--- src/rtl/temp_sample_filter_if.sv ---
// Sample-in / filtered-result bundle between the ADC shift stage and the filter.
// The master drives ADC codes and observes the filter results; the slave is the filter.
interface temp_sample_filter_if #(
    parameter int DATA_W = 8
);
    logic [DATA_W-1:0] sample_in;
    logic              sample_valid;
    logic [DATA_W-1:0] avg_out;
    logic              avg_valid;
    logic              led;
    logic              alarm_rise;
    logic [DATA_W-1:0] peak_out;
    logic              window_full;

    modport master (
        output sample_in, sample_valid,
        input  avg_out, avg_valid, led, alarm_rise, peak_out, window_full
    );

    modport slave (
        input  sample_in, sample_valid,
        output avg_out, avg_valid, led, alarm_rise, peak_out, window_full
    );
endinterface

--- src/rtl/temp_sample_filter.sv ---
// Moving-average filter over a power-of-two window of ADC temperature codes.
// The filtered value drives a hysteresis LED, a rising-alarm pulse and a peak tracker.
module temp_sample_filter #(
    parameter int                DATA_W   = 8,
    parameter int                AVG_LOG2 = 2,
    parameter logic [DATA_W-1:0] TH_HIGH  = 8'd10,
    parameter logic [DATA_W-1:0] TH_LOW   = 8'd7
) (
    input  logic                 clk,
    input  logic                 rstc,
    temp_sample_filter_if.slave  bus
);
    localparam int DEPTH = 1 << AVG_LOG2;
    localparam int SUM_W = DATA_W + AVG_LOG2;
    localparam int CNT_W = AVG_LOG2 + 1;
    localparam logic [CNT_W-1:0] DEPTH_CNT = CNT_W'(DEPTH);

    typedef enum logic {FILL, RUN} state_t;

    state_t              state_q, state_d;
    logic [DATA_W-1:0]   win_q [DEPTH];
    logic [DATA_W-1:0]   win_d [DEPTH];
    logic [SUM_W-1:0]    sum_q, sum_d;
    logic [CNT_W-1:0]    cnt_q, cnt_d;
    logic [AVG_LOG2-1:0] wptr_q, wptr_d;
    logic                pend_q, pend_d;
    logic [DATA_W-1:0]   avg_q, avg_d;
    logic                avg_valid_q, avg_valid_d;
    logic                led_q, led_d;
    logic                alarm_q, alarm_d;
    logic [DATA_W-1:0]   peak_q, peak_d;
    logic [DATA_W-1:0]   new_avg;

    always_comb begin
        state_d     = state_q;
        win_d       = win_q;
        sum_d       = sum_q;
        cnt_d       = cnt_q;
        wptr_d      = wptr_q;
        pend_d      = 1'b0;
        avg_d       = avg_q;
        avg_valid_d = 1'b0;
        led_d       = led_q;
        alarm_d     = 1'b0;
        peak_d      = peak_q;
        new_avg     = DATA_W'(sum_q >> AVG_LOG2);

        // pend_q marks that sum_q already includes a sample accepted last cycle
        if (pend_q) begin
            avg_d       = new_avg;
            avg_valid_d = 1'b1;
            if (new_avg > TH_HIGH) begin
                led_d = 1'b1;
            end else if (new_avg < TH_LOW) begin
                led_d = 1'b0;
            end
            alarm_d = led_d & ~led_q;
            if (new_avg > peak_q) begin
                peak_d = new_avg;
            end
        end

        if (bus.sample_valid) begin
            sum_d         = sum_q + SUM_W'(bus.sample_in) - SUM_W'(win_q[wptr_q]);
            win_d[wptr_q] = bus.sample_in;
            wptr_d        = wptr_q + 1'b1;
            if (state_q == FILL) begin
                cnt_d = cnt_q + 1'b1;
                if (cnt_d == DEPTH_CNT) begin
                    state_d = RUN;
                    pend_d  = 1'b1;
                end
            end else begin
                pend_d = 1'b1;
            end
        end
    end

    always_ff @(posedge clk) begin
        if (rstc) begin
            state_q     <= FILL;
            for (int i = 0; i < DEPTH; i++) begin
                win_q[i] <= '0;
            end
            sum_q       <= '0;
            cnt_q       <= '0;
            wptr_q      <= '0;
            pend_q      <= 1'b0;
            avg_q       <= '0;
            avg_valid_q <= 1'b0;
            led_q       <= 1'b0;
            alarm_q     <= 1'b0;
            peak_q      <= '0;
        end else begin
            state_q     <= state_d;
            win_q       <= win_d;
            sum_q       <= sum_d;
            cnt_q       <= cnt_d;
            wptr_q      <= wptr_d;
            pend_q      <= pend_d;
            avg_q       <= avg_d;
            avg_valid_q <= avg_valid_d;
            led_q       <= led_d;
            alarm_q     <= alarm_d;
            peak_q      <= peak_d;
        end
    end

    assign bus.avg_out     = avg_q;
    assign bus.avg_valid   = avg_valid_q;
    assign bus.led         = led_q;
    assign bus.alarm_rise  = alarm_q;
    assign bus.peak_out    = peak_q;
    assign bus.window_full = (state_q == RUN);
endmodule
--- src/flat_wrapper.sv ---
// flat-port wrapper written by rule: the top's interface ports become plain ports
module temp_sample_filter_flat 
#(
    parameter int                DATA_W   = 8,
    parameter int                AVG_LOG2 = 2,
    parameter logic [DATA_W-1:0] TH_HIGH  = 8'd10,
    parameter logic [DATA_W-1:0] TH_LOW   = 8'd7
)
  (clk, rstc, bus_sample_in, bus_sample_valid, bus_avg_out, bus_avg_valid, bus_led, bus_alarm_rise, bus_peak_out, bus_window_full);
  temp_sample_filter_if #(.DATA_W(DATA_W)) bus_i ();
  input  logic clk;
  input  logic rstc;
  input wire logic [$bits(bus_i.sample_in)-1:0] bus_sample_in;
  input wire logic [$bits(bus_i.sample_valid)-1:0] bus_sample_valid;
  output wire logic [$bits(bus_i.avg_out)-1:0] bus_avg_out;
  output wire logic [$bits(bus_i.avg_valid)-1:0] bus_avg_valid;
  output wire logic [$bits(bus_i.led)-1:0] bus_led;
  output wire logic [$bits(bus_i.alarm_rise)-1:0] bus_alarm_rise;
  output wire logic [$bits(bus_i.peak_out)-1:0] bus_peak_out;
  output wire logic [$bits(bus_i.window_full)-1:0] bus_window_full;
  assign bus_i.sample_in = bus_sample_in;
  assign bus_i.sample_valid = bus_sample_valid;
  assign bus_avg_out = bus_i.avg_out;
  assign bus_avg_valid = bus_i.avg_valid;
  assign bus_led = bus_i.led;
  assign bus_alarm_rise = bus_i.alarm_rise;
  assign bus_peak_out = bus_i.peak_out;
  assign bus_window_full = bus_i.window_full;
  temp_sample_filter #(.DATA_W(DATA_W), .AVG_LOG2(AVG_LOG2), .TH_HIGH(TH_HIGH), .TH_LOW(TH_LOW)) u_core (.clk(clk), .rstc(rstc), .bus(bus_i));
endmodule
--- config.mk ---
export PLATFORM = ihp-sg13g2
export DESIGN_NAME = temp_sample_filter_flat
export DESIGN_NICKNAME = d
export VERILOG_FILES = /design/src/rtl/temp_sample_filter_if.sv /design/src/rtl/temp_sample_filter.sv /design/src/flat_wrapper.sv
export SDC_FILE = /design/constraint.sdc
export NUM_CORES = 1
export LEC_CHECK = 0
export BUFFER_PORTS_ARGS = -buffer_cell sg13g2_buf_4
export CAP_MARGIN = 20
export CELL_PAD_IN_SITES_DETAIL_PLACEMENT = 1
export CELL_PAD_IN_SITES_GLOBAL_PLACEMENT = 1
export CORE_MARGIN = 20
export CORE_UTILIZATION = 52
export CTS_BUF_LIST = sg13g2_buf_16
export CTS_CLUSTER_DIAMETER = 80
export DETAILED_ROUTE_END_ITERATION = 10
export GPL_TIMING_DRIVEN = 0
export PLACE_DENSITY = 0.9
export SETUP_SLACK_MARGIN = 0.2
export SLEW_MARGIN = 20
export SYNTH_ARGS = -nofsm -noshare
export SYNTH_HDL_FRONTEND = slang
export SYNTH_SLANG_ARGS = --single-unit
--- constraint.sdc ---
create_clock -name clk -period 5.7 [get_ports clk]
set_input_delay 0.855 -clock clk [delete_from_list [all_inputs] [get_ports clk]]
set_output_delay 0.855 -clock clk [all_outputs]
set_load 0.01 [all_outputs]
--- ihp-sg13g2_excerpts/config.mk ---
# Excerpt of ihp-sg13g2/config.mk
# A value set with ?= is a default, which the design's own settings replace.
export DONT_USE_CELLS += \
sg13g2_lgcp_1 \
sg13g2_sighold \
sg13g2_slgcp_1 \
sg13g2_dfrbp_2
export CORE_MARGIN ?= 17.5
export PLACE_DENSITY ?= 0.65
export MIN_ROUTING_LAYER    ?= Metal2
export MAX_ROUTING_LAYER    ?= Metal5
--- ihp-sg13g2_excerpts/tech.lef ---
# Excerpt of ihp-sg13g2/lef/sg13g2_tech.lef
LAYER Metal1
  TYPE ROUTING ;
  DIRECTION HORIZONTAL ;
  PITCH 0.42 ;
  WIDTH 0.16 ;
END Metal1
LAYER Metal2
  TYPE ROUTING ;
  DIRECTION VERTICAL ;
  PITCH 0.48 ;
  WIDTH 0.20 ;
END Metal2
LAYER Metal3
  TYPE ROUTING ;
  DIRECTION HORIZONTAL ;
  PITCH 0.42 ;
  WIDTH 0.20 ;
END Metal3
LAYER Metal4
  TYPE ROUTING ;
  DIRECTION VERTICAL ;
  PITCH 0.48 ;
  WIDTH 0.20 ;
END Metal4
LAYER Metal5
  TYPE ROUTING ;
  DIRECTION HORIZONTAL ;
  PITCH 0.42 ;
  WIDTH 0.20 ;
END Metal5
# Excerpt of ihp-sg13g2/lef/sg13g2_stdcell.lef
SITE CoreSite
  CLASS CORE ;
  SIZE 0.48 BY 3.78 ;
END CoreSite
--- ihp-sg13g2_excerpts/setRC.tcl ---
# Excerpt of ihp-sg13g2/setRC.tcl
# Resistance in kohm and capacitance in pF, per um of wire. Final timing uses extracted values instead.
set_layer_rc -layer Metal2 -resistance 2.53519E-03 -capacitance 1.69121E-04
set_layer_rc -layer Metal3 -resistance 1.54329E-03 -capacitance 1.82832E-04
set_layer_rc -layer Metal4 -resistance 6.31424E-04 -capacitance 1.66454E-04
set_layer_rc -layer Metal5 -resistance 6.84051E-04 -capacitance 8.57431E-05
set_wire_rc -signal -resistance 2.07259E-03 -capacitance 1.73072E-04
set_wire_rc -clock -resistance 2.48603E-03 -capacitance 1.44812E-04
--- ihp-sg13g2_excerpts/cells.lib ---
/* Excerpt of the cell library that the flow read, with its values unchanged. It holds, for a
   selection of cell families, the type with the most total area after synthesis of run 1. It also
   covers part of the worst setup path after layout of run 1. Delay tables are given for some arcs
   of that path, cut to the rows and columns near its slews and loads. Of an arc's conditions, only
   those that set its delay on the path are kept. Further tables are examples, with their first few
   index points only. Other cells, attributes and tables are omitted. */
/* ihp-sg13g2/lib/sg13g2_stdcell_typ_1p20V_25C.lib */
library (sg13g2_stdcell_typ_1p20V_25C) {
  delay_model : table_lookup;
  capacitive_load_unit (1,pf);
  leakage_power_unit : "1pW";
  time_unit : "1ns";
  voltage_unit : "1V";
  nom_temperature : 25;
  nom_voltage : 1.2;
  operating_conditions (sg13g2_stdcell_typ_1p20V_25C) {
    process : 1;
    temperature : 25;
    voltage : 1.2;
  }
  lu_table_template (TIMING_DELAY_7x7ds1) {
    variable_1 : input_net_transition;
    variable_2 : total_output_net_capacitance;
  }
  power_lut_template (passive_POWER_7x1ds1) {
    variable_1 : input_transition_time;
  }
  cell (sg13g2_a21oi_1) {
    area : 9.072;
    cell_leakage_power : 114.477;
    pin (Y) {
      direction : "output";
      function : "!((A1*A2)+B1)";
    }
    pin (A1) {
      direction : "input";
      capacitance : 0.00301392;
    }
    pin (A2) {
      direction : "input";
      capacitance : 0.00304949;
    }
    pin (B1) {
      direction : "input";
      capacitance : 0.00287829;
    }
  }
  cell (sg13g2_a21oi_2) {
    area : 14.5152;
    pin (Y) {
      direction : "output";
      function : "!((A1*A2)+B1)";
      timing () {
        related_pin : "A1";
        timing_sense : negative_unate;
        timing_type : combinational;
        cell_fall (TIMING_DELAY_7x7ds1) {
          index_1 ("0.0966, 0.174, 0.3294");
          index_2 ("0.001, 0.0468, 0.078");
          values ( \
            "0.0637239, 0.17566, 0.240317", \
            "0.0806653, 0.212489, 0.280869", \
            "0.103948, 0.270867, 0.350547" \
          );
        }
      }
    }
    pin (A1) {
      direction : "input";
      capacitance : 0.00581304;
    }
    pin (A2) {
      direction : "input";
      capacitance : 0.00608028;
    }
    pin (B1) {
      direction : "input";
      capacitance : 0.00564011;
    }
  }
  cell (sg13g2_buf_8) {
    area : 23.5872;
    pin (X) {
      direction : "output";
      function : "A";
      timing () {
        related_pin : "A";
        timing_sense : positive_unate;
        timing_type : combinational;
        cell_rise (TIMING_DELAY_7x7ds1) {
          index_1 ("0.0186, 0.0966, 0.174");
          index_2 ("0.001, 0.1872");
          values ( \
            "0.0558704, 0.128711", \
            "0.0936785, 0.167695", \
            "0.118276, 0.194256" \
          );
        }
      }
    }
    pin (A) {
      direction : "input";
      capacitance : 0.00856578;
    }
  }
  cell (sg13g2_dfrbpq_1) {
    area : 48.9888;
    cell_leakage_power : 510.516;
    pin (Q) {
      direction : "output";
      function : "IQ";
    }
    pin (CLK) {
      direction : "input";
      capacitance : 0.00276968;
      internal_power () {
        rise_power (passive_POWER_7x1ds1) {
          index_1 ("0.0186, 0.0966");
          values ( \
            "0.0110468, 0.0106605" \
          );
        }
      }
    }
    pin (D) {
      direction : "input";
      capacitance : 0.00141962;
    }
    pin (RESET_B) {
      direction : "input";
      capacitance : 0.00508666;
    }
    ff (IQ,IQN) {
      clear : "RESET_B'";
      clocked_on : "CLK";
      next_state : "D";
    }
  }
  cell (sg13g2_mux2_1) {
    area : 18.144;
    pin (X) {
      direction : "output";
      function : "(!S*A0)+(S*A1)";
      timing () {
        related_pin : "S";
        timing_sense : negative_unate;
        timing_type : combinational;
        when : "(A0 * !A1)";
        cell_fall (TIMING_DELAY_7x7ds1) {
          index_1 ("0.0186, 0.0966");
          index_2 ("0.001, 0.0234");
          values ( \
            "0.138607, 0.204684", \
            "0.171992, 0.237997" \
          );
        }
      }
    }
    pin (A0) {
      direction : "input";
      capacitance : 0.00278055;
    }
    pin (A1) {
      direction : "input";
      capacitance : 0.00288461;
    }
    pin (S) {
      direction : "input";
      capacitance : 0.00505031;
    }
  }
  cell (sg13g2_nand2_1) {
    area : 7.2576;
    cell_leakage_power : 81.2456;
    pin (Y) {
      direction : "output";
      function : "!(A*B)";
    }
    pin (A) {
      direction : "input";
      capacitance : 0.00288593;
    }
    pin (B) {
      direction : "input";
      capacitance : 0.00297812;
    }
  }
  cell (sg13g2_nand4_1) {
    area : 10.8864;
    pin (Y) {
      direction : "output";
      function : "!(A*B*C*D)";
      timing () {
        related_pin : "B";
        timing_sense : negative_unate;
        timing_type : combinational;
        cell_fall (TIMING_DELAY_7x7ds1) {
          index_1 ("0.174, 0.3294");
          index_2 ("0.001, 0.0234, 0.039");
          values ( \
            "0.115536, 0.311595, 0.435433", \
            "0.142168, 0.366828, 0.495835" \
          );
        }
      }
    }
    pin (A) {
      direction : "input";
      capacitance : 0.00287103;
    }
    pin (B) {
      direction : "input";
      capacitance : 0.00301034;
    }
    pin (C) {
      direction : "input";
      capacitance : 0.00302907;
    }
    pin (D) {
      direction : "input";
      capacitance : 0.00299934;
    }
  }
  cell (sg13g2_nor4_2) {
    area : 21.7728;
    pin (Y) {
      direction : "output";
      function : "!(A+B+C+D)";
      timing () {
        related_pin : "A";
        timing_sense : negative_unate;
        timing_type : combinational;
        cell_fall (TIMING_DELAY_7x7ds1) {
          index_1 ("0.0966, 0.174, 0.3294");
          index_2 ("0.001, 0.0468, 0.078");
          values ( \
            "0.0613894, 0.131976, 0.169461", \
            "0.0820734, 0.169756, 0.212459", \
            "0.110979, 0.227688, 0.280856" \
          );
        }
      }
    }
    pin (A) {
      direction : "input";
      capacitance : 0.00575888;
    }
    pin (B) {
      direction : "input";
      capacitance : 0.00571716;
    }
    pin (C) {
      direction : "input";
      capacitance : 0.00567206;
    }
    pin (D) {
      direction : "input";
      capacitance : 0.00553397;
    }
  }
  cell (sg13g2_o21ai_1) {
    area : 9.072;
    pin (Y) {
      direction : "output";
      function : "!((A1+A2)*B1)";
      timing () {
        related_pin : "A1";
        timing_sense : negative_unate;
        timing_type : combinational;
        cell_rise (TIMING_DELAY_7x7ds1) {
          index_1 ("0.0186, 0.0966, 0.174");
          index_2 ("0.001, 0.0234");
          values ( \
            "0.0668415, 0.223627", \
            "0.0953483, 0.256032", \
            "0.113884, 0.283765" \
          );
        }
      }
    }
    pin (A1) {
      direction : "input";
      capacitance : 0.00337155;
    }
    pin (A2) {
      direction : "input";
      capacitance : 0.0033406;
    }
    pin (B1) {
      direction : "input";
      capacitance : 0.00320963;
    }
  }
  cell (sg13g2_xnor2_1) {
    area : 14.5152;
    pin (Y) {
      direction : "output";
      function : "!(A^B)";
      timing () {
        related_pin : "B";
        timing_sense : non_unate;
        timing_type : combinational;
        cell_rise (TIMING_DELAY_7x7ds1) {
          index_1 ("0.0186, 0.0966");
          index_2 ("0.001, 0.0234, 0.039");
          values ( \
            "0.04714, 0.18021, 0.270233", \
            "0.0754391, 0.216223, 0.306536" \
          );
        }
      }
    }
    pin (A) {
      direction : "input";
      capacitance : 0.00562179;
    }
    pin (B) {
      direction : "input";
      capacitance : 0.00508831;
    }
  }
}
# Use of the excerpt's cells after synthesis of run 1
synth_cell_usage:
  columns: ["cell_type", "n", "area_um2"]
  rows:
  - ["dfrbpq_1", 68, 3331.2]
  - ["nand2_1", 103, 747.5]
  - ["a21oi_1", 61, 553.4]
  - ["xnor2_1", 24, 348.4]
  - ["mux2_1", 11, 199.6]
  - ["o21ai_1", 17, 154.2]
  - ["nand4_1", 9, 98.0]
  - ["a21oi_2", 5, 72.6]
  - ["nor4_2", 3, 65.3]
  - ["buf_8", 1, 23.6]
  - ["types not in the excerpt (23)", 200, 2017.5]
  - ["total", 502, 7611.3]

# Slew, load and delay along the final worst setup path of run 1
# Extracted parasitics: loads include the wires, and delays are computed at the effective capacitance, not at the whole load.
layout_launch:
  path_type: "input port to flip-flop"
  input_arrival_ns: 0.8550
layout_arcs:
  columns: ["cell_type", "pins", "edge_in_out", "input_wire_delay_ns", "input_transition_ns", "output_load_pF", "cell_delay_ns", "out_arrival_ns"]
  rows:
  - ["buf_2", "A to X", "rise to rise", 0.0001, 0.0001, 0.0467, 0.1164, 0.9715]
  - ["xor2_1", "A to X", "rise to rise", 0.0006, 0.1019, 0.0073, 0.1477, 1.1198]
  - ["xnor2_1", "B to Y", "rise to rise", 0.0001, 0.0894, 0.0162, 0.1679, 1.2877]
  - ["a21oi_2", "A1 to Y", "rise to fall", 0.0002, 0.1626, 0.0149, 0.1171, 1.4051]
  - ["o21ai_1", "A1 to Y", "fall to rise", 0.0002, 0.0817, 0.0162, 0.1985, 1.6038]
  - ["nand4_1", "B to Y", "rise to fall", 0.0002, 0.1913, 0.0096, 0.1950, 1.7991]
  - ["a22oi_1", "A1 to Y", "fall to rise", 0.0001, 0.1639, 0.0120, 0.1684, 1.9676]
  - ["buf_8", "A to X", "rise to rise", 0.0002, 0.1362, 0.0115, 0.1105, 2.0782]
  - ["buf_1", "A to X", "rise to rise", 0.0001, 0.0251, 0.0450, 0.1781, 2.2565]
  - ["a21oi_2", "A1 to Y", "rise to fall", 0.0005, 0.1880, 0.0113, 0.1130, 2.3700]
  - ["or4_1", "B to X", "fall to fall", 0.0001, 0.0771, 0.0060, 0.2205, 2.5906]
  - ["buf_4", "A to X", "fall to fall", 0.0001, 0.0499, 0.0286, 0.0966, 2.6873]
  - ["nor4_2", "B to Y", "fall to rise", 0.0001, 0.0361, 0.0078, 0.1526, 2.8400]
  - ["nor4_2", "A to Y", "rise to fall", 0.0001, 0.1324, 0.0083, 0.0835, 2.9236]
  - ["a21oi_2", "A1 to Y", "fall to rise", 0.0001, 0.0541, 0.0058, 0.0686, 2.9923]
  - ["mux2_1", "S to X", "rise to fall", 0.0000, 0.0753, 0.0047, 0.1737, 3.1660]
layout_path_end:
  arrival_time_ns: 3.1661
  t_required_ns: 5.7969
  slack_ns: 2.6308

==> results of run 1 <==
## metal layers
layer / vias to the layer above / track usage (%)
Metal4: 2 / 0.228
Metal3: 175 / 12.6
Metal2: 1900 / 29.4
Metal1: 1947 / -
Metal5: - / 0
## placed cells by master, fill, tap and decap left out, types with 9 or more instances in the layout
cell      count
xnor2_1      24
buf_4        26
inv_1        32
o21ai_1      17
tiehi        68
nor2b_1      18
mux2_1       11
nand3_1      11
buf_1        60
nor2_1       44
dfrbpq_1     68
nand2_1     103
a21oi_1      61
nand4_1       9
buf_16       18
## metrics by stage
stage	setup WS, ns	hold slack, ns	cells	utilization, %	total power [mW]
2_1_floorplan	2.95	0.277	569	-	0.976
3_3_place_gp	2.75	0.286	592	59.7	1.03
3_5_place_dp	2.47	0.292	618	61.1	1.06
4_1_cts	2.66	0.302	647	67.0	1.69
5_1_grt	2.50	0.315	647	67.0	1.75
6_report	2.63	0.303	647	67.0	1.69
## kinds of logic (layout without fill, tap and decap cells)
| group | count (synthesis) | count (layout) | share of synthesized area (%) |
|---|---|---|---|
| buffers and inverters | 63 | 141 | 6.60 |
| flip-flops | 68 | 68 | 43.8 |
| multiplexers | 19 | 19 | 6.63 |
| other | 1 | 68 | 0.0954 |
| AO/OA/AOI/OAI | 99 | 99 | 12.9 |
| XOR/XNOR | 32 | 32 | 6.10 |
| AND/OR/NAND/NOR | 220 | 220 | 23.9 |
## sequential cells by signal, summed over array words and instances (netlist names), 2 cells and up
| register | cells |
|---|---|
| u_core.win_q | 32 |
| u_core.sum_q | 10 |
| u_core.bus.avg_out | 8 |
| u_core.bus.peak_out | 8 |
| u_core.cnt_q | 3 |
| u_core.wptr_q | 2 |
## layout make-up
type / count / area [um^2] / share of cell area (%)
plain buffers: 42 / 386 / 4.09
clock buffers: 17 / 771 / 8.15
clock inverters: 12 / 65.3 / 0.691
inverters: 21 / 116 / 1.23
multi-input cells: 370 / 3770 / 39.9
flip-flops and latches: 68 / 3330 / 35.2
tie cells: 68 / 494 / 5.22
repair buffers: 49 / 523 / 5.53
## synthesized netlist by cell type, drive strengths merged (8+ instances only)
master,instances,share of area [%]
xnor2,24,4.6
xor2,8,1.5
buf,42,5.1
inv,21,1.5
nand2b,8,0.95
nand4,9,1.3
nor2,44,4.2
mux2,11,2.6
a21oi,66,8.2
nand3,11,1.3
o21ai,17,2.0
dfrbpq,68,44
nor2b,18,2.1
nand2,103,9.8
mux4,8,4.0
## final timing paths
kind | to | start | slack (ns)
setup / recovery | u_core.sum_q[9] | bus_sample_in[1] | 2.63
hold / removal | u_core.win_q[19] | u_core.win_q[19] | 0.30
setup reg to reg | u_core.sum_q[9] | u_core.wptr_q[0] | 2.86
hold reg to reg | u_core.win_q[19] | u_core.win_q[19] | 0.30
## worst max-delay path: cells and delay by family
family | cells | cell delay [ns]
compound gates | 5 | 0.67
simple gates | 4 | 0.65
buf+inv | 4 | 0.51
xor+xnor | 2 | 0.32
mux | 1 | 0.17
## power by group through the flow
stage | clock network [mW] | logic, mW | registers [mW]
2_1_floorplan | 0 | 0.277 | 0.698
3_3_place_gp | 0 | 0.325 | 0.700
3_5_place_dp | 0 | 0.354 | 0.701
4_1_cts | 0.625 | 0.367 | 0.696
5_1_grt | 0.646 | 0.405 | 0.698
6_report | 0.621 | 0.373 | 0.696
==> flow_metrics.py, run 1 <==
metrics = {
    "logic_synthesis": {
        "netlist_area_um2": 7610,
        "ys_ff_latch": 68,
        "synth_area_per_cell_um2": 15.2,
        "synth_cells": 502,
        "ys_seq_area_share_pct": 43.8,
        "ys_types": 33,
        "yosys_warnings": 1,
        "synth_flop_cell": "dfrbpq_1",
    },
    "detailed_routing": {
        "drc": 0,
        "wl_metal4_um": 1220,
        "metal2_length_um": 10800,
        "vias": 4024,
        "postRouteAntennaNets": 0,
        "wl_per_cell_um": 29.1,
        "dr.pass1.iters": 5,
        "top_layer": "Metal5",
        "wirelength_um": 18800,
        "drtIter0Drc": 330,
        "wl_metal3_um": 6790,
        "viasPerCell": 6.22,
    },
    "clocking": {
        "tritoncts": "built",
        "post_cts_resized": 0,
        "clkTransAtPathRegs_ns": 0.02,
        "cts_buffers": 17,
        "clock_latency_ns": 0.22,
        "cts_setup_buffers": 0,
        "root_buffer": "buf_16",
        "cts_sinks": 68,
        "cts_hold_buf": 0,
        "clk_path_buf_depth": 2,
        "htreeDepth": 4,
    },
    "power": {
        "switchingPower_mw": 0.412,
        "clock_power_share_pct": 36.7,
        "max-vdd-ir-drop_uv": 3230,
        "leakage_nw": 270,
        "power_frac_seq_pct": 41.2,
        "intPower_mw": 1.28,
        "combPwrFrac_pct": 22.1,
        "powerDensity_nw_per_um2": 179,
        "swShare_pct": 24.4,
    },
    "sta": {
        "post-route-min-period_ns": 3.07,
        "drv_fanout": 1,
        "period_share_pct": 53.8,
        "slew_headroom_pct": 80.7,
        "report.final.slew_viol_count": 0,
        "fin_setup_tns_ns": 0,
        "rsz0062_at_grt": "false",
        "tightest_slew_ns": 0.485,
        "skew_ns": 0.0144,
        "fmax_ghz": 0.326,
        "finalHoldViolCount": 0,
        "setup_viol": 0,
    },
    "global_routing": {
        "grt_pass1_wl_um": 29000,
        "gr-total-overflow": 0,
        "grt_usage_pct": 10.0,
        "grt_max_degree": 17,
        "first_global_vias": 3948,
        "antenna_found_initial": 0,
    },
    "placed_design": {
        "numPortBuffers": 23,
        "dpl_cell_area_um2": 8620,
        "gp_congestion": 0.464,
        "hpwl_um": 13000,
    },
    "cells_and_area": {
        "num-nets-final": 648,
        "drive_above_1_share_pct": 8.81,
        "design_area_um2": 9460,
        "fillers": 970,
        "antenna_cells": 0,
        "area_growth_pct": 24.2,
    },
    "setup_path": {
        "arrival_ns": 3.17,
        "crit_required_ns": 5.80,
        "start_kind": "input pin",
        "critical_path.cell_chain": "buf_2, xor2_1, xnor2_1, a21oi_2, o21ai_1, nand4_1, a22oi_1, buf_8, buf_1, a21oi_2, or4_1, buf_4, nor4_2, nor4_2, a21oi_2, mux2_1",
        "critical-path-max-stage-delay_ns": 0.22,
        "crit_slowest_cell": "or4_1",
        "r2r_cells": 18,
        "endpoint_kind": "flip-flop",
        "crit_top_cell": "a21oi_2",
        "crit_fanout": 8,
        "worst-setup-path-type": "in -> reg",
    },
    "floorplanning": {
        "core_area_um2": 14100,
        "rows": 31,
        "fp.dieW_um": 161,
        "dieArea_um2": 25900,
        "ios": 31,
        "nWellTaps": 0,
        "fp.dieH_um": 161,
        "floorplan.initialDensity_pct": 53.9,
    },
    "outcome": {
        "status": "finished with violations",
        "violations": "fanout limit",
    },
    "hold_path": {
        "hold_depth": 2,
        "hold_class": "reg -> reg",
    },
    "job": {
        "maxCapViolations": 0,
    },
}
(Power assumes the default switching activity.)
==> run 2, diff against run 1 <==
Settings changed: CORE_UTILIZATION 52 to 48, PLACE_DENSITY 0.9 to 0.84.
Clock period 5.7 ns to 3 ns, I/O delays scaled along.
==> flow_metrics.py, run 2 (synthesized netlist as in run 1, its figures left out) <==
metrics = {
    "global_routing": {
        "grt_usage_pct": 8.33,
        "antenna_found_initial": 0,
        "first_global_vias": 3941,
        "gr-total-overflow": 0,
        "grt_pass1_wl_um": 26600,
        "grt_max_degree": 17,
    },
    "clocking": {
        "cts_buffers": 17,
        "clk_path_buf_depth": 2,
        "cts_sinks": 68,
        "tritoncts": "built",
        "clkTransAtPathRegs_ns": 0.02,
        "root_buffer": "buf_16",
        "htreeDepth": 4,
        "clock_latency_ns": 0.21,
    },
    "sta": {
        "report.final.slew_viol_count": 0,
        "hold_slack_ns": 0.298,
        "period_share_pct": 88.3,
        "setup_viol": 0,
        "post-route-min-period_ns": 2.65,
        "slew_headroom_pct": 81.6,
        "finalHoldViolCount": 0,
        "fin_setup_tns_ns": 0,
        "drv_fanout": 1,
        "tightest_slew_ns": 0.462,
        "rsz0062_at_grt": "false",
        "skew_ns": 0.00923,
        "fmax_ghz": 0.377,
    },
    "setup_path": {
        "crit_fanout": 8,
        "arrival_ns": 2.75,
        "start_kind": "flip-flop",
        "crit_required_ns": 3.10,
        "endpoint_kind": "flip-flop",
        "worst-setup-path-type": "reg -> reg",
    },
    "detailed_routing": {
        "drtIter0Drc": 134,
        "dr.pass1.iters": 4,
        "postRouteAntennaNets": 0,
        "wirelength_um": 16500,
        "vias": 3717,
        "drc": 0,
        "viasPerCell": 5.73,
        "wl_per_cell_um": 25.4,
    },
    "floorplanning": {
        "fp.dieH_um": 166,
        "core_area_um2": 15200,
        "rows": 32,
        "fp.dieW_um": 166,
        "floorplan.initialDensity_pct": 50.0,
        "nWellTaps": 0,
        "dieArea_um2": 27500,
        "ios": 31,
    },
    "cells_and_area": {
        "final_common_cell": "nand2_1",
        "top_register": "u_core.win_q",
        "fillers": 1061,
        "num-nets-final": 650,
        "antenna_cells": 0,
        "multi_input_area_um2": 3770,
        "final_cell_mix": "103 x nand2_1, 68 x dfrbpq_1, 68 x tiehi",
        "largest_reg_flops": 32,
        "drive_above_1_share_pct": 9.24,
        "largestRegisters": "u_core.win_q x32, u_core.sum_q x10",
        "area_growth_pct": 24.5,
        "seqCellArea_um2": 3330,
    },
    "outcome": {
        "violations": "fanout limit",
        "status": "finished with violations",
    },
    "job": {
        "maxCapViolations": 0,
    },
    "placed_design": {
        "numPortBuffers": 23,
        "gp_congestion": 0.503,
        "hpwl_um": 12100,
    },
    "power": {
        "max-vdd-ir-drop_uv": 6440,
        "leakage_nw": 337,
        "powerDensity_nw_per_um2": 336,
    },
    "hold_path": {
        "hold_class": "reg -> reg",
    },
}
[run 2: cell types whose count changed in the layout (fill, tap and decap cells not counted), sizes merged]
cell / previous run / this run
buf: 108 / 110
[run 2: final timing paths]
path / startpoint / slack (ns) / cells past startpoint / end
max: u_core.wptr_q[0] / 0.35 / 16 / u_core.sum_q[9]
min: u_core.win_q[27] / 0.30 / 2 / u_core.win_q[27]
max reg2reg: u_core.wptr_q[0] / 0.35 / 16 / u_core.sum_q[9]
min reg2reg: u_core.win_q[27] / 0.30 / 2 / u_core.win_q[27]
[run 2: metal layers]
layer   vias up  global-route usage [%]  share of wire [%]  wire length, um
Metal3       51                    11.5                 39             6460
Metal1     1945                       -                  -                -
Metal2     1719                    23.2                 59             9780
Metal5        -                       0              0.042                7
Metal4        2                       0                1.5              243
[run 2: final cells by class]
type                       count  area share [%]
timing repair buffer          51            5.72
sequential                    68            35.2
buffer                        42            4.08
multi-input combinational    370            39.8
tie                           68            5.21
clock buffer                  17            8.14
clock inverter                12           0.689
inverter                      21            1.23
[run 2: per-stage QoR]
step	power, mW	worst slack [ns]	area [um^2]	utilization [%]	instances
finish	3.18	0.350	9480	62.3	649
CTS	3.18	0.204	9460	62.2	647
detailed placement	2.00	0.204	8620	56.7	618
global route	3.30	0.213	9480	62.3	649
global placement	1.95	0.478	8430	55.4	592
floorplan	1.85	0.659	8100	-	569
[run 2: power breakdown]
group | total, mW | internal [mW] | switching [mW]
logic | 0.691 | 0.299 | 0.392
registers | 1.32 | 1.31 | 0.0156
clock network | 1.17 | 0.828 | 0.340
total | 3.18 | 2.43 | 0.747
[run 2: critical path: stages (launching register included)]
cell	delay, ns
dfrbpq_1	0.22
buf_16	0.11
mux4_1	0.28
xnor2_1	0.15
mux2_1	0.22
nand4_1	0.10
nand4_1	0.20
a22oi_1	0.16
buf_8	0.11
buf_2	0.12
a21oi_2	0.09
or4_1	0.22
buf_4	0.10
nor4_2	0.15
nor4_2	0.08
a21oi_2	0.07
mux2_1	0.17
[run 2: timing repair]
action                     CTS  global route
hold buffers                 0             0
setup buffers                0             2
setup endpoints to repair    0             4
gates resized for setup      0             3
==> run 3, diff against run 2 <==
Settings changed: REMOVE_ABC_BUFFERS set to 1.
Clock period 3 ns to 2.6 ns, I/O delays scaled along.
==> flow_metrics.py, run 3 (synthesized netlist as in run 1, its figures left out) <==
metrics = {
    "cells_and_area": {
        "final_cell_mix": "101 x nand2_1, 68 x tiehi, 67 x dfrbpq_1",
        "design_area_um2": 9700,
        "final_common_cell": "nand2_1",
        "antenna_cells": 0,
        "largest_reg_flops": 32,
        "top_register": "u_core.win_q",
        "drive_above_1_share_pct": 12.4,
        "area_growth_pct": 27.4,
        "num-nets-final": 670,
        "final_cells": 669,
        "largestRegisters": "u_core.win_q x32, u_core.sum_q x10",
    },
    "setup_path": {
        "crit_required_ns": 2.69,
        "critical-path-max-stage-delay_ns": 0.21,
        "critical_path.cell_chain": "buf_2, mux4_1, buf_1, xnor2_1, a21oi_2, o21ai_1, buf_2, nand4_1, buf_2, a22oi_1, buf_2, a21oi_2, buf_1, nor4_2, buf_2, a21oi_2, nor4_2, a21oi_2, mux2_1",
        "crit_top_cell": "buf_2",
        "critPathBufInv": 7,
        "crit_fanout": 7,
        "crit_start": "u_core.wptr_q[1]",
        "crit_slowest_cell": "mux4_1",
        "endpoint_kind": "flip-flop",
        "start_kind": "flip-flop",
        "path_delay_family": "buffers and inverters",
        "worstReg2RegStart": "u_core.wptr_q[1]",
        "worst-setup-path-type": "reg -> reg",
        "arrival_ns": 2.80,
    },
    "sta": {
        "post-route-min-period_ns": 2.71,
        "fmax_ghz": 0.369,
        "setup_ws_ns": -0.110,
        "report.final.slew_viol_count": 0,
        "period_share_pct": 104,
        "setup_viol": 5,
        "hold_slack_ns": 0.297,
        "finalHoldViolCount": 0,
        "slew_headroom_pct": 78.8,
        "tightest_slew_ns": 0.533,
        "skew_ns": 0.00644,
        "drv_fanout": 1,
        "rsz0062_at_grt": "true",
    },
    "placed_design": {
        "numPortBuffers": 30,
        "dp_slack_ns": -0.270,
        "gp_congestion": 0.492,
        "hpwl_um": 11500,
        "dpl_cell_area_um2": 8430,
        "placedCellCount": 596,
    },
    "floorplanning": {
        "nWellTaps": 0,
        "floorplan.initialDensity_pct": 50.0,
        "fp.dieH_um": 166,
        "core_area_um2": 15200,
        "ios": 31,
        "fp.dieW_um": 166,
        "rows": 32,
        "dieArea_um2": 27500,
    },
    "power": {
        "leakage_nw": 328,
        "total_power_mw": 3.78,
        "power_frac_seq_pct": 41.2,
        "max-vdd-ir-drop_uv": 6690,
        "combPwrFrac_pct": 22.7,
        "swShare_pct": 25.1,
        "powerDensity_nw_per_um2": 389,
        "intPower_mw": 2.83,
        "clock_power_share_pct": 36.2,
        "switchingPower_mw": 0.947,
    },
    "detailed_routing": {
        "drtIter0Drc": 232,
        "wl_per_cell_um": 28.4,
        "vias": 4062,
        "drc": 0,
        "dr.pass1.iters": 4,
        "viasPerCell": 6.07,
        "postRouteAntennaNets": 0,
        "wirelength_um": 19000,
    },
    "clocking": {
        "htreeDepth": 4,
        "root_buffer": "buf_16",
        "cts_buffers": 17,
        "cts_hold_buf": 0,
        "tritoncts": "built",
        "cts_sinks": 68,
        "clk_path_buf_depth": 2,
        "clock_latency_ns": 0.21,
        "clkTransAtPathRegs_ns": 0.02,
    },
    "hold_path": {
        "hold_start": "u_core.bus.avg_out[0]",
        "hold_class": "reg -> reg",
    },
    "outcome": {
        "violations": "fanout limit, setup timing",
        "status": "finished with violations",
    },
    "global_routing": {
        "grt_max_degree": 17,
        "grt_pass1_wl_um": 29200,
        "grt_usage_pct": 9.17,
        "antenna_found_initial": 0,
        "first_global_vias": 4091,
        "gr-total-overflow": 0,
    },
    "job": {
        "maxCapViolations": 0,
    },
}
[run 3: cell types whose count changed in the layout (fill, tap and decap cells not counted), sizes merged]
| cell | change |
|---|---|
| buf | +20 |
[run 3: worst paths after layout]
check | to | depth (start not counted) | slack (ns)
max reg2reg | u_core.sum_q[9] | 19 | -0.11
min reg2reg | u_core.bus.avg_out[0] | 2 | 0.30
max | u_core.sum_q[9] | 19 | -0.11
min | u_core.bus.avg_out[0] | 2 | 0.30
[run 3: per-layer routing]
| metal | GRT usage (%) | wire (um) | part of all wire, % | vias up |
|---|---|---|---|---|
| Metal5 | 0 | 67 | 0.35 | - |
| Metal4 | 0.520 | 1070 | 5.6 | 6 |
| Metal3 | 12.5 | 7240 | 38 | 141 |
| Metal2 | 25.3 | 10600 | 56 | 1929 |
| Metal1 | - | - | - | 1986 |
[run 3: metrics by stage]
stage                     TNS (ns)  util [%]
final                       -0.312      63.8
after global routing         -1.21      63.8
after CTS                        0      62.6
after detailed placement    -0.759      55.4
after global placement       -1.24      53.6
after floorplan                  0         -
[run 3: power groups by stage]
stage | combinational [mW] | sequential, mW | clock [mW]
floorplan | 0.493 | 1.57 | 0
global placement | 0.593 | 1.59 | 0
global route | 0.928 | 1.56 | 1.42
detailed placement | 0.678 | 1.56 | 0
CTS | 0.747 | 1.55 | 1.37
finish | 0.856 | 1.56 | 1.37
[run 3: final cells by class]
type	count	area, um^2
Clock buffer	17	771
Clock inverter	12	65.3
Fill cell	1020	5510
Inverter	21	116
Multi-Input combinational cell	370	3790
Sequential cell	68	3330
Tie cell	68	494
Timing Repair Buffer	113	1130
[run 3: what timing repair did]
action | 4_1_cts | 5_1_grt
setup buffers | 31 | 13
endpoints found under the hold margin | 0 | 0
pin swaps | 11 | 7
setup endpoints to repair | 5 | 6
resized for setup | 7 | 17
[run 3: worst reg2reg max path, delay by kind of cell (launching register included)]
family          cells  stage delay, ns
flops               1            0.17
compound gates      6            0.61
simple gates        3            0.42
buf+inv             7            0.84
mux                 2            0.35
xor+xnor            1            0.19
